[src/rtl/safety_obi_mem_responder_pkg.sv]
// Shared types for the OBI SRAM responder: in-flight response tag and
// the read data returned with an error response.
package safety_obi_mem_responder_pkg;

    typedef struct packed {
        logic valid;
        logic err;
        logic we;
    } obi_rsp_tag_t;

    localparam logic [31:0] ErrRdata = 32'hBADC_AB1E;

endpackage

[src/rtl/safety_obi_mem_responder_rsp_pipe.sv]
// Fixed-depth shift register carrying response tags alongside the SRAM
// read latency, so every response leaves exactly Depth cycles after accept.
module safety_obi_mem_responder_rsp_pipe
    import safety_obi_mem_responder_pkg::*;
#(
    parameter int unsigned Depth = 1
) (
    input  logic         clk_i,
    input  logic         rst_i,
    input  obi_rsp_tag_t tag_i,
    output obi_rsp_tag_t tag_o
);

    obi_rsp_tag_t stage_q [Depth];

    always_ff @(posedge clk_i or posedge rst_i) begin
        if (rst_i) begin
            for (int i = 0; i < Depth; i++) begin
                stage_q[i] <= '0;
            end
        end else begin
            stage_q[0] <= tag_i;
            for (int i = 1; i < Depth; i++) begin
                stage_q[i] <= stage_q[i-1];
            end
        end
    end

    assign tag_o = stage_q[Depth-1];

endmodule

[src/rtl/safety_obi_mem_responder.sv]
// OBI responder for one fixed-latency SRAM bank: range check, grant and
// outstanding-limit logic, in-order response generation.
module safety_obi_mem_responder
    import safety_obi_mem_responder_pkg::*;
#(
    parameter int unsigned          AddrWidth      = 32,
    parameter int unsigned          DataWidth      = 32,
    parameter logic [AddrWidth-1:0] MemBaseAddr    = '0,
    parameter int unsigned          MemSizeBytes   = 65536,
    parameter int unsigned          SramLatency    = 1,
    parameter int unsigned          MaxOutstanding = 2,
    localparam int unsigned         BeWidth        = DataWidth / 8,
    localparam int unsigned         SramAw         = $clog2(MemSizeBytes / BeWidth)
) (
    input  logic                 clk_i,
    input  logic                 rst_i,
    input  logic                 req_i,
    output logic                 gnt_o,
    input  logic [AddrWidth-1:0] addr_i,
    input  logic                 we_i,
    input  logic [BeWidth-1:0]   be_i,
    input  logic [DataWidth-1:0] wdata_i,
    output logic                 rvalid_o,
    output logic [DataWidth-1:0] rdata_o,
    output logic                 err_o,
    output logic                 sram_req_o,
    input  logic                 sram_gnt_i,
    output logic                 sram_we_o,
    output logic [SramAw-1:0]    sram_addr_o,
    output logic [BeWidth-1:0]   sram_be_o,
    output logic [DataWidth-1:0] sram_wdata_o,
    input  logic [DataWidth-1:0] sram_rdata_i
);

    localparam int unsigned ByteOffW = $clog2(BeWidth);
    localparam int unsigned CntW     = $clog2(MaxOutstanding + 1);

    logic [AddrWidth-1:0] offset;
    logic                 in_range;
    logic                 slot_free;
    logic                 accept;
    logic [CntW-1:0]      cnt_q, cnt_d;
    obi_rsp_tag_t         tag_push, tag_pop;

    // Unsigned subtraction makes addresses below the base wrap to huge offsets.
    assign offset    = addr_i - MemBaseAddr;
    assign in_range  = offset < AddrWidth'(MemSizeBytes);
    assign slot_free = (cnt_q < CntW'(MaxOutstanding)) | tag_pop.valid;

    assign gnt_o  = req_i & slot_free & (~in_range | sram_gnt_i);
    assign accept = gnt_o;

    assign sram_req_o   = req_i & in_range & slot_free;
    assign sram_we_o    = we_i;
    assign sram_addr_o  = SramAw'(offset >> ByteOffW);
    assign sram_be_o    = be_i;
    assign sram_wdata_o = wdata_i;

    assign tag_push.valid = accept;
    assign tag_push.err   = accept & ~in_range;
    assign tag_push.we    = accept & we_i;

    safety_obi_mem_responder_rsp_pipe #(
        .Depth (SramLatency)
    ) u_rsp_pipe (
        .clk_i (clk_i),
        .rst_i (rst_i),
        .tag_i (tag_push),
        .tag_o (tag_pop)
    );

    always_comb begin
        cnt_d = cnt_q;
        unique case ({accept, tag_pop.valid})
            2'b10:   cnt_d = cnt_q + CntW'(1);
            2'b01:   cnt_d = cnt_q - CntW'(1);
            default: cnt_d = cnt_q;
        endcase
    end

    always_ff @(posedge clk_i or posedge rst_i) begin
        if (rst_i) begin
            cnt_q <= '0;
        end else begin
            cnt_q <= cnt_d;
        end
    end

    // Error responses never touched the SRAM, so its read port is ignored for them.
    always_comb begin
        rvalid_o = tag_pop.valid;
        err_o    = 1'b0;
        rdata_o  = '0;
        if (tag_pop.valid) begin
            err_o = tag_pop.err;
            if (tag_pop.err) begin
                rdata_o = DataWidth'(ErrRdata);
            end else if (!tag_pop.we) begin
                rdata_o = sram_rdata_i;
            end
        end
    end

    assert property (@(posedge clk_i) disable iff (rst_i) cnt_q <= CntW'(MaxOutstanding));
    assert property (@(posedge clk_i) disable iff (rst_i) gnt_o |-> req_i);

endmodule

[config.mk]
export PLATFORM = ihp-sg13g2
export DESIGN_NAME = safety_obi_mem_responder
export DESIGN_NICKNAME = d
export VERILOG_FILES = /design/src/rtl/safety_obi_mem_responder_pkg.sv /design/src/rtl/safety_obi_mem_responder_rsp_pipe.sv /design/src/rtl/safety_obi_mem_responder.sv
export SDC_FILE = /design/constraint.sdc
export NUM_CORES = 1
export LEC_CHECK = 0
export BUFFER_PORTS_ARGS = -buffer_cell sg13g2_buf_4
export CAP_MARGIN = 10
export CORE_AREA = 20 20 97 100
export DETAILED_ROUTE_END_ITERATION = 6
export DIE_AREA = 0 0 117 120
export PLACE_DENSITY = 0.78
export SYNTH_ARGS = -nofsm -noshare
export SYNTH_HDL_FRONTEND = slang
export SYNTH_HIERARCHICAL = 1
export SYNTH_SLANG_ARGS = --single-unit
[constraint.sdc]
create_clock -name clk_i -period 0.8 [get_ports clk_i]
set_input_delay 0.08 -clock clk_i [delete_from_list [all_inputs] [get_ports clk_i]]
set_output_delay 0.08 -clock clk_i [all_outputs]
set_load 0.01 [all_outputs]
Word-level counts from Yosys, hierarchy flattened:

Index checks and enable logic that the tools add are counted.

* eq/ne operators: 2
* bitwise logic cells: 9
* mux-type cells: 5
* $lt $le $gt $ge: 2
* $add $sub $neg: 2
* reduce and logical (&&, ||, !) cells: 1

Operator list (number)
* 2-to-1 mux 32 bit: 3
* < comparator 32 x 17 -> 1 bit (second input constant): 1
* bitwise AND 1 bit: 6
* case mux 2 bit (2 select lines): 1
* adder 2 x 1 -> 2 bit (second input constant): 1
* == test 2 x 1 -> 1 bit (second input constant): 1
* == test 2 bit (second input constant): 1
* < comparator 2 bit (second input constant): 1
* bitwise OR 1 bit: 2
* nonzero test 2 bit: 1
* subtractor 2 x 1 -> 2 bit (second input constant): 1
* 2-to-1 mux 1 bit: 1
* inverter 1 bit: 1

* logic and storage cells: 25
* flip-flop bits (word level): 5
* bits of input ports: 105
* output and inout bits: 87

Logic depth before layout (Yosys ltp):

Gate-level depths: netlist of run 1.

* word-level depth: 6
* gate-level depth with buffers: 4

By module:

Netlist of run 1, hierarchy kept.

By module, submodules not included
* safety_obi_mem_responder: area each 1215.6 um^2, instances 1, cells an instance 120
* safety_obi_mem_responder_rsp_pipe: area each 154.2 um^2, instances 1, cells an instance 4

Worst setup path before layout of run 1:

OpenSTA, ideal clock, no wires.

* kind: reg2out
* start point: register u_rsp_pipe.stage_q (netlist bit u_rsp_pipe/tag_o[2])
* end point: output rdata_o[10]
* data arrival time: 0.760 ns
* cell stages (with the launch flop): 5
* path slack: -0.040 ns
* data required time: 0.720 ns
* cell sequence: dfrbpq_1 -> inv_2 -> nor3_1 -> buf_2 -> and2_1

* longest elaborated chain between the ends: 1

Ends and longest elaborated chain
* start: declaration: RTL line safety_obi_mem_responder_rsp_pipe.sv:14 `obi_rsp_tag_t stage_q [Depth];`
* start signal: indexed assignment: RTL line safety_obi_mem_responder_rsp_pipe.sv:24 `stage_q[i] <= stage_q[i-1];`
* 2-to-1 mux 32 bit: RTL line safety_obi_mem_responder.sv:94 `if (tag_pop.valid) begin`
* end: declaration: RTL line safety_obi_mem_responder.sv:24 `output logic [DataWidth-1:0] rdata_o,`

Every way passes these cells.

Worst setup path in the final report of run 1:

* start point: register u_rsp_pipe.stage_q (netlist bit u_rsp_pipe/tag_o[2])
* end point: output sram_req_o

* longest elaborated chain between the ends: 2

Ends and longest elaborated chain
* bitwise OR 1 bit: RTL line safety_obi_mem_responder.sv:48 `assign slot_free = (cnt_q < CntW'(MaxOutstanding)) | tag_pop.valid;`
* bitwise AND 1 bit: RTL line safety_obi_mem_responder.sv:53 `assign sram_req_o = req_i & in_range & slot_free;`
* end: declaration: RTL line safety_obi_mem_responder.sv:26 `output logic sram_req_o,`

Every way passes these cells.

==> out/metrics.yaml, run 1 <==
status: "finished with violations"
violations: "setup timing"
holdPathEnd: "u_rsp_pipe/tag_o[0]$_DFF_PP0_"
dr.pass1.iters: 4
min_path_type: "in -> reg"
clock_path_buffers: 2
grt_overflow: 0
num_io_pins: 192
slew_viol_final: 0
synth.distinct_cells: 21
grt_pass1_vias: 943
cp.arrival_ns: 0.84
avgViaCountPerCell: 4.89
num-fill-cells: 372
grt_max_degree: 9
regToRegEndpoint: "cnt_q[0]$_DFFE_PP0P_"
io_buffers: 89
ys_seq_area_share_pct: 17.9
finalCritPeriodShare_pct: 115
timing.rr.start: "u_rsp_pipe/tag_o[2]$_DFF_PP0_"
finalSetupViolations: 37
placed_area_mm2: 0.00235
mappedNetlistArea_mm2: 0.00137
core.rowCount: 20
maxSlewHeadroom_pct: 93.2
dp.cells: 168
syn_nets: 229
r2r_cells: 6
wire_per_inst_um: 28.1
nNetsFinal: 284
place_ws_ns: -0.0504
cts_sinks: 5
min_from: "we_i"
fmax_mhz: 1090
p_leak_uw: 0.228
hold_buffers: 0
startpoint_type: "flop"
cts_buffers: 3
fin_ws_ns: -0.117
multi_input_area_um2: 700
wl_um: 4990
end_kind: "output port"
finalSetupTns_ns: -2.97
regArea_um2: 247
postSynthCellCount: 124
yosysWarningCount: 4
worst-setup-path-type: "reg -> out"
wl_metal3_um: 2330
core_region_area_mm2: 0.00581
cts_tree: "built"
path_clk_slew_ns: 0.03
antenna_found_initial: 0
drc: 0
die_h_um: 120
wl_metal4_um: 10
via_count: 871
drive_gt1_share_pct: 64.6
h-tree-depth: 1
period_needed_ns: 0.917
layoutNonFillerInstCount: 178
tightest_slew_ns: 0.172
die_area_mm2: 0.0140
start_util_pct: 23.6
irDropWorstVdd_mv: 3.99
grt_pass1_wl_um: 7030
regToRegSetupSlack_ns: -0.08
num_tap_cells: 0
fin_worst_skew_ns: 0.000967
p_total_uw: 692
rsz0062_at_grt: "true"
clk_latency_ns: 0.16
grt_use_total_pct: 4.69
hold_viol: 0
design_area_mm2: 0.00266
min_path_cells: 2
die_w_um: 117
hpwl_um: 4350
routed.top_layer: "Metal4"
p_per_area_mw_per_mm2: 260
diodes: 0
synth-seq-cells: 5
ant_nets: 0
drt-initial-drc-count: 25
cp_max_fo: 5
avgSynthCellArea_um2: 11.0
drv_cap: 0
area_growth_pct: 94.3
place.gp.congestion: 0.579
cts-root-buf: "buf_4"
drt-metal2-wl_um: 2660
required_ns: 0.72
drv_fanout: 0
-- cells by family (layout without fill, tap and decap cells) --
kind of cell              Yosys count  after routing  synth area share, %
DFF                                 5              5                 17.9
and+or+nand+nor                    34             34                 27.7
buffers and inverters              60            114                 31.7
xor gates and xnor gates            2              2                 2.12
AOI/OAI and AO/OA                  23             23                 20.7
-- cells in the mapped netlist (all sizes together) --
library cell / instances / area (um^2)
and3: 1 / 12.7
nand3b: 1 / 12.7
and4: 2 / 30.8
dfrbpq: 5 / 245
nor3: 1 / 9.07
xnor2: 2 / 29.0
a21oi: 1 / 14.5
a21o: 19 / 241
o21ai: 3 / 27.2
inv: 5 / 30.8
nor2: 4 / 32.7
nand2: 1 / 7.26
nand3: 1 / 9.07
nor4: 4 / 87.1
and2: 16 / 145
nand4: 3 / 32.7
buf: 55 / 403
-- through the flow --
stage	hold WS [ns]	util, %
2_1_floorplan	0.167	-
3_3_place_gp	0.160	40.4
6_report	0.0736	45.8
3_5_place_dp	0.160	40.4
4_1_cts	0.0740	44.0
5_1_grt	0.0688	45.8
-- state kept, by name (all words and copies together) (netlist names) --
register,flops
u_rsp_pipe/tag_o,3
cnt_q,2
-- placed cells by master, fill, tap and decap left out, drive strengths merged, types with 2 or more instances in the layout --
master and n:
o21ai 3, nor2 4, xnor2 2, inv 6, nor4 4, buf 108, a21o 19, nand4 3
dfrbpq 5, and4 2, and2 16
-- worst max-delay path by stage --
stage | cells after the start | slack, ns | end | startpoint
4_1_cts | 5 | -0.11 | rdata_o[14] | u_rsp_pipe/tag_o[2]$_DFF_PP0_
3_5_place_dp | 5 | -0.05 | cnt_q[0]$_DFFE_PP0P_ | addr_i[17]
3_3_place_gp | 5 | -0.03 | cnt_q[0]$_DFFE_PP0P_ | addr_i[17]
2_1_floorplan | 4 | 0.008 | rdata_o[15] | u_rsp_pipe/tag_o[2]$_DFF_PP0_
6_report | 5 | -0.12 | sram_req_o | u_rsp_pipe/tag_o[2]$_DFF_PP0_
5_1_grt | 5 | -0.17 | rdata_o[7] | u_rsp_pipe/tag_o[2]$_DFF_PP0_
-- power breakdown --
group	switching [uW]	internal [uW]
combinational	34.5	127
sequential	0	324
clock	65.8	140
-- metal layers --
metal   global-route usage [%]  vias up
Metal1                       -      472
Metal2                    10.8      391
Metal3                    8.19        8
Metal5                       0        -
Metal4                   0.104        0
-- area by class of cell --
cell class | instances | share of cell area [%]
Clock inverter | 1 | 0.204
Multi-Input combinational cell | 59 | 26.3
Inverter | 5 | 1.30
Sequential cell | 5 | 9.27
Timing Repair Buffer | 105 | 61.3
Clock buffer | 3 | 1.64
-- timing repair --
| action | CTS | global route |
|---|---|---|
| setup buffers | 4 | 3 |
| pin swaps | 30 | 8 |
| resized for setup | 21 | 11 |
| setup endpoints to repair | 35 | 38 |
| cloned | 0 | 0 |
-- worst max-delay path, cell delays in order (launching register included) --
cell and delay (ns):
dfrbpq_2 0.20, buf_1 0.09, buf_8 0.08, o21ai_1 0.16, nor2_1 0.07, buf_4 0.09
No activity file was read; power rests on OpenSTA's default activity.
==> run 2: changes to the inputs <==
ABC_AREA = 1   (was unset)
==> run 2 against run 1 <==
Against the previous run: the flow still finishes with violations (setup timing); hold slack improved by 0.0050 ns; maximum frequency decreased by 1.8%; first-iteration DRC count increased by 24%; utilization increased by 2.6 points; cell area increased by 5.7%; setup slack got worse by 0.017 ns; count of clock-buffer cells in the layout unchanged; global-route usage increased by 0.15 points; critical path depth increased by 1; cell count increased by 11%; via count increased by 3.2%; synthesized cell count increased by 7.3%; critical path type unchanged; largest cell class unchanged.
==> out/metrics.yaml, run 2 <==
p_per_area_mw_per_mm2: 792
ys_seq_area_share_pct: 17.9
yosysWarningCount: 4
placed_area_mm2: 0.00242
hpwl_um: 4590
start_util_pct: 23.6
grt_pass1_wl_um: 7270
rsz0062_at_grt: "true"
irDropWorstVdd_mv: 11.2
finalSetupViolations: 36
avgSynthCellArea_um2: 10.3
ant_nets: 0
io_buffers: 89
clk_latency_ns: 0.16
wl_um: 5300
mappedNetlistArea_mm2: 0.00137
finalCritPeriodShare_pct: 117
finalSetupTns_ns: -4.01
violations: "setup timing"
slew_viol_final: 0
synth-seq-cells: 5
finalHoldWorstSlack_ns: 0.0786
path_clk_slew_ns: 0.03
final_cell_mix: "buf_4, a21o_1, buf_1"
maxSlewHeadroom_pct: 94.7
syn_nets: 238
cp.arrival_ns: 0.85
num_tap_cells: 0
p_leak_uw: 0.217
end_kind: "output port"
diodes: 0
yosys-top-cells-count: "buf_1, a21o_1, nor2b_1"
cts_tree: "built"
avgViaCountPerCell: 4.54
fin_util_pct: 48.4
die_area_mm2: 0.0140
place.gp.congestion: 0.592
dr.pass1.iters: 4
min_path_type: "in -> reg"
synth.top_cell.area_share_pct: 28.6
core.rowCount: 20
place_ws_ns: -0.0655
startpoint_type: "flop"
hold_buffers: 0
cts_buffers: 3
cp_max_fo: 6
worst-setup-path-type: "reg -> out"
status: "finished with violations"
largest_reg_flops: 3
area_growth_pct: 105
tightest_slew_ns: 0.134
drv_cap: 0
num_io_pins: 192
num-fill-cells: 373
die_w_um: 117
synth.most_common_cell: "buf_1"
drv_fanout: 0
drc: 0
postSynthCellCount: 133
wire_per_inst_um: 26.8
grt_use_total_pct: 4.84
yosys.area.top_type: "buf_1"
clock_path_buffers: 2
design_area_mm2: 0.00281
grt_max_degree: 9
fmax_mhz: 1070
fin_worst_skew_ns: 0.000725
via_count: 899
synth_area_leaders: "buf_1, dfrbpq_1, a21o_1, nor2b_1, nor2_2"
drive_gt1_share_pct: 67.2
synth-main-ff-cell: "dfrbpq_1"
fin_ws_ns: -0.134
final_common_cell: "buf_4"
h-tree-depth: 1
required_ns: 0.72
nNetsFinal: 304
die_h_um: 120
synth.distinct_cells: 18
hold_viol: 0
cts_sinks: 5
cts-root-buf: "buf_4"
period_needed_ns: 0.934
grt_overflow: 0
core_region_area_mm2: 0.00581
antenna_found_initial: 0
drt-initial-drc-count: 31
grt_pass1_vias: 989
[run 2: cell type report]
type | instances | area (um^2) | share of cell area [%]
timing repair buffer | 117 | 1740 | 61.9
multi-input combinational | 63 | 713 | 25.4
sequential | 5 | 249 | 8.84
inverter | 9 | 59.9 | 2.13
clock buffer | 3 | 43.5 | 1.55
clock inverter | 1 | 5.44 | 0.194
[run 2: cells by family after synthesis]
group | synth area share (%)
xor gates and xnor gates | 2.12
AOI/OAI and AO/OA | 18.9
buffers and inverters | 33.6
and+or+nand+nor | 27.4
DFF | 17.9
[run 2: path summary, 6_finish.rpt]
path | start | end | slack [ns] | cells after the start
max | u_rsp_pipe/tag_o[2]$_DFF_PP0_ | rdata_o[10] | -0.13 | 6
min | we_i | u_rsp_pipe/tag_o[0]$_DFF_PP0_ | 0.08 | 2
max reg2reg | u_rsp_pipe/tag_o[2]$_DFF_PP0_ | cnt_q[1]$_DFFE_PP0P_ | -0.13 | 9
min reg2reg | cnt_q[0]$_DFFE_PP0P_ | cnt_q[0]$_DFFE_PP0P_ | 0.34 | 2
max in group asynchronous | rst_i | cnt_q[0]$_DFFE_PP0P_ | 0.64 | 2
min in group asynchronous | rst_i | u_rsp_pipe/tag_o[2]$_DFF_PP0_ | 0.13 | 2
[run 2: stage by stage]
stage / total power (uW) / instances
after floorplan: 1010 / 133
after global placement: 1680 / 184
after detailed placement: 1690 / 184
after CTS: 2000 / 196
after global routing: 2350 / 198
final: 2230 / 198
[run 2: worst max-delay path, stage by stage, from the launching register on]
cell and delay [ns]:
dfrbpq_2 0.19, inv_1 0.04, nor2_2 0.09, nand2b_2 0.11, buf_8 0.11, nor2b_1 0.06
buf_4 0.10
[run 2: per-layer routing]
metal   share of wire (%)  routed length (um)  GRT usage (%)
Metal2                 51                2720           11.0
Metal3                 48                2570           8.60
Metal4               0.34                  18         0.0694
Metal5                  0                   0              0
[run 2: what timing repair did]
action | 4_1_cts | 5_1_grt
setup buffers | 8 | 2
gates resized for setup | 10 | 30
pin swaps | 3 | 6
setup endpoints to repair | 37 | 37
[run 2: report_power, final]
group / switching (uW) / total [uW] / internal (uW)
logic: 554 / 1540 / 983
registers: 27.2 / 487 / 460
clock network: 62.2 / 202 / 140
total: 643 / 2230 / 1580
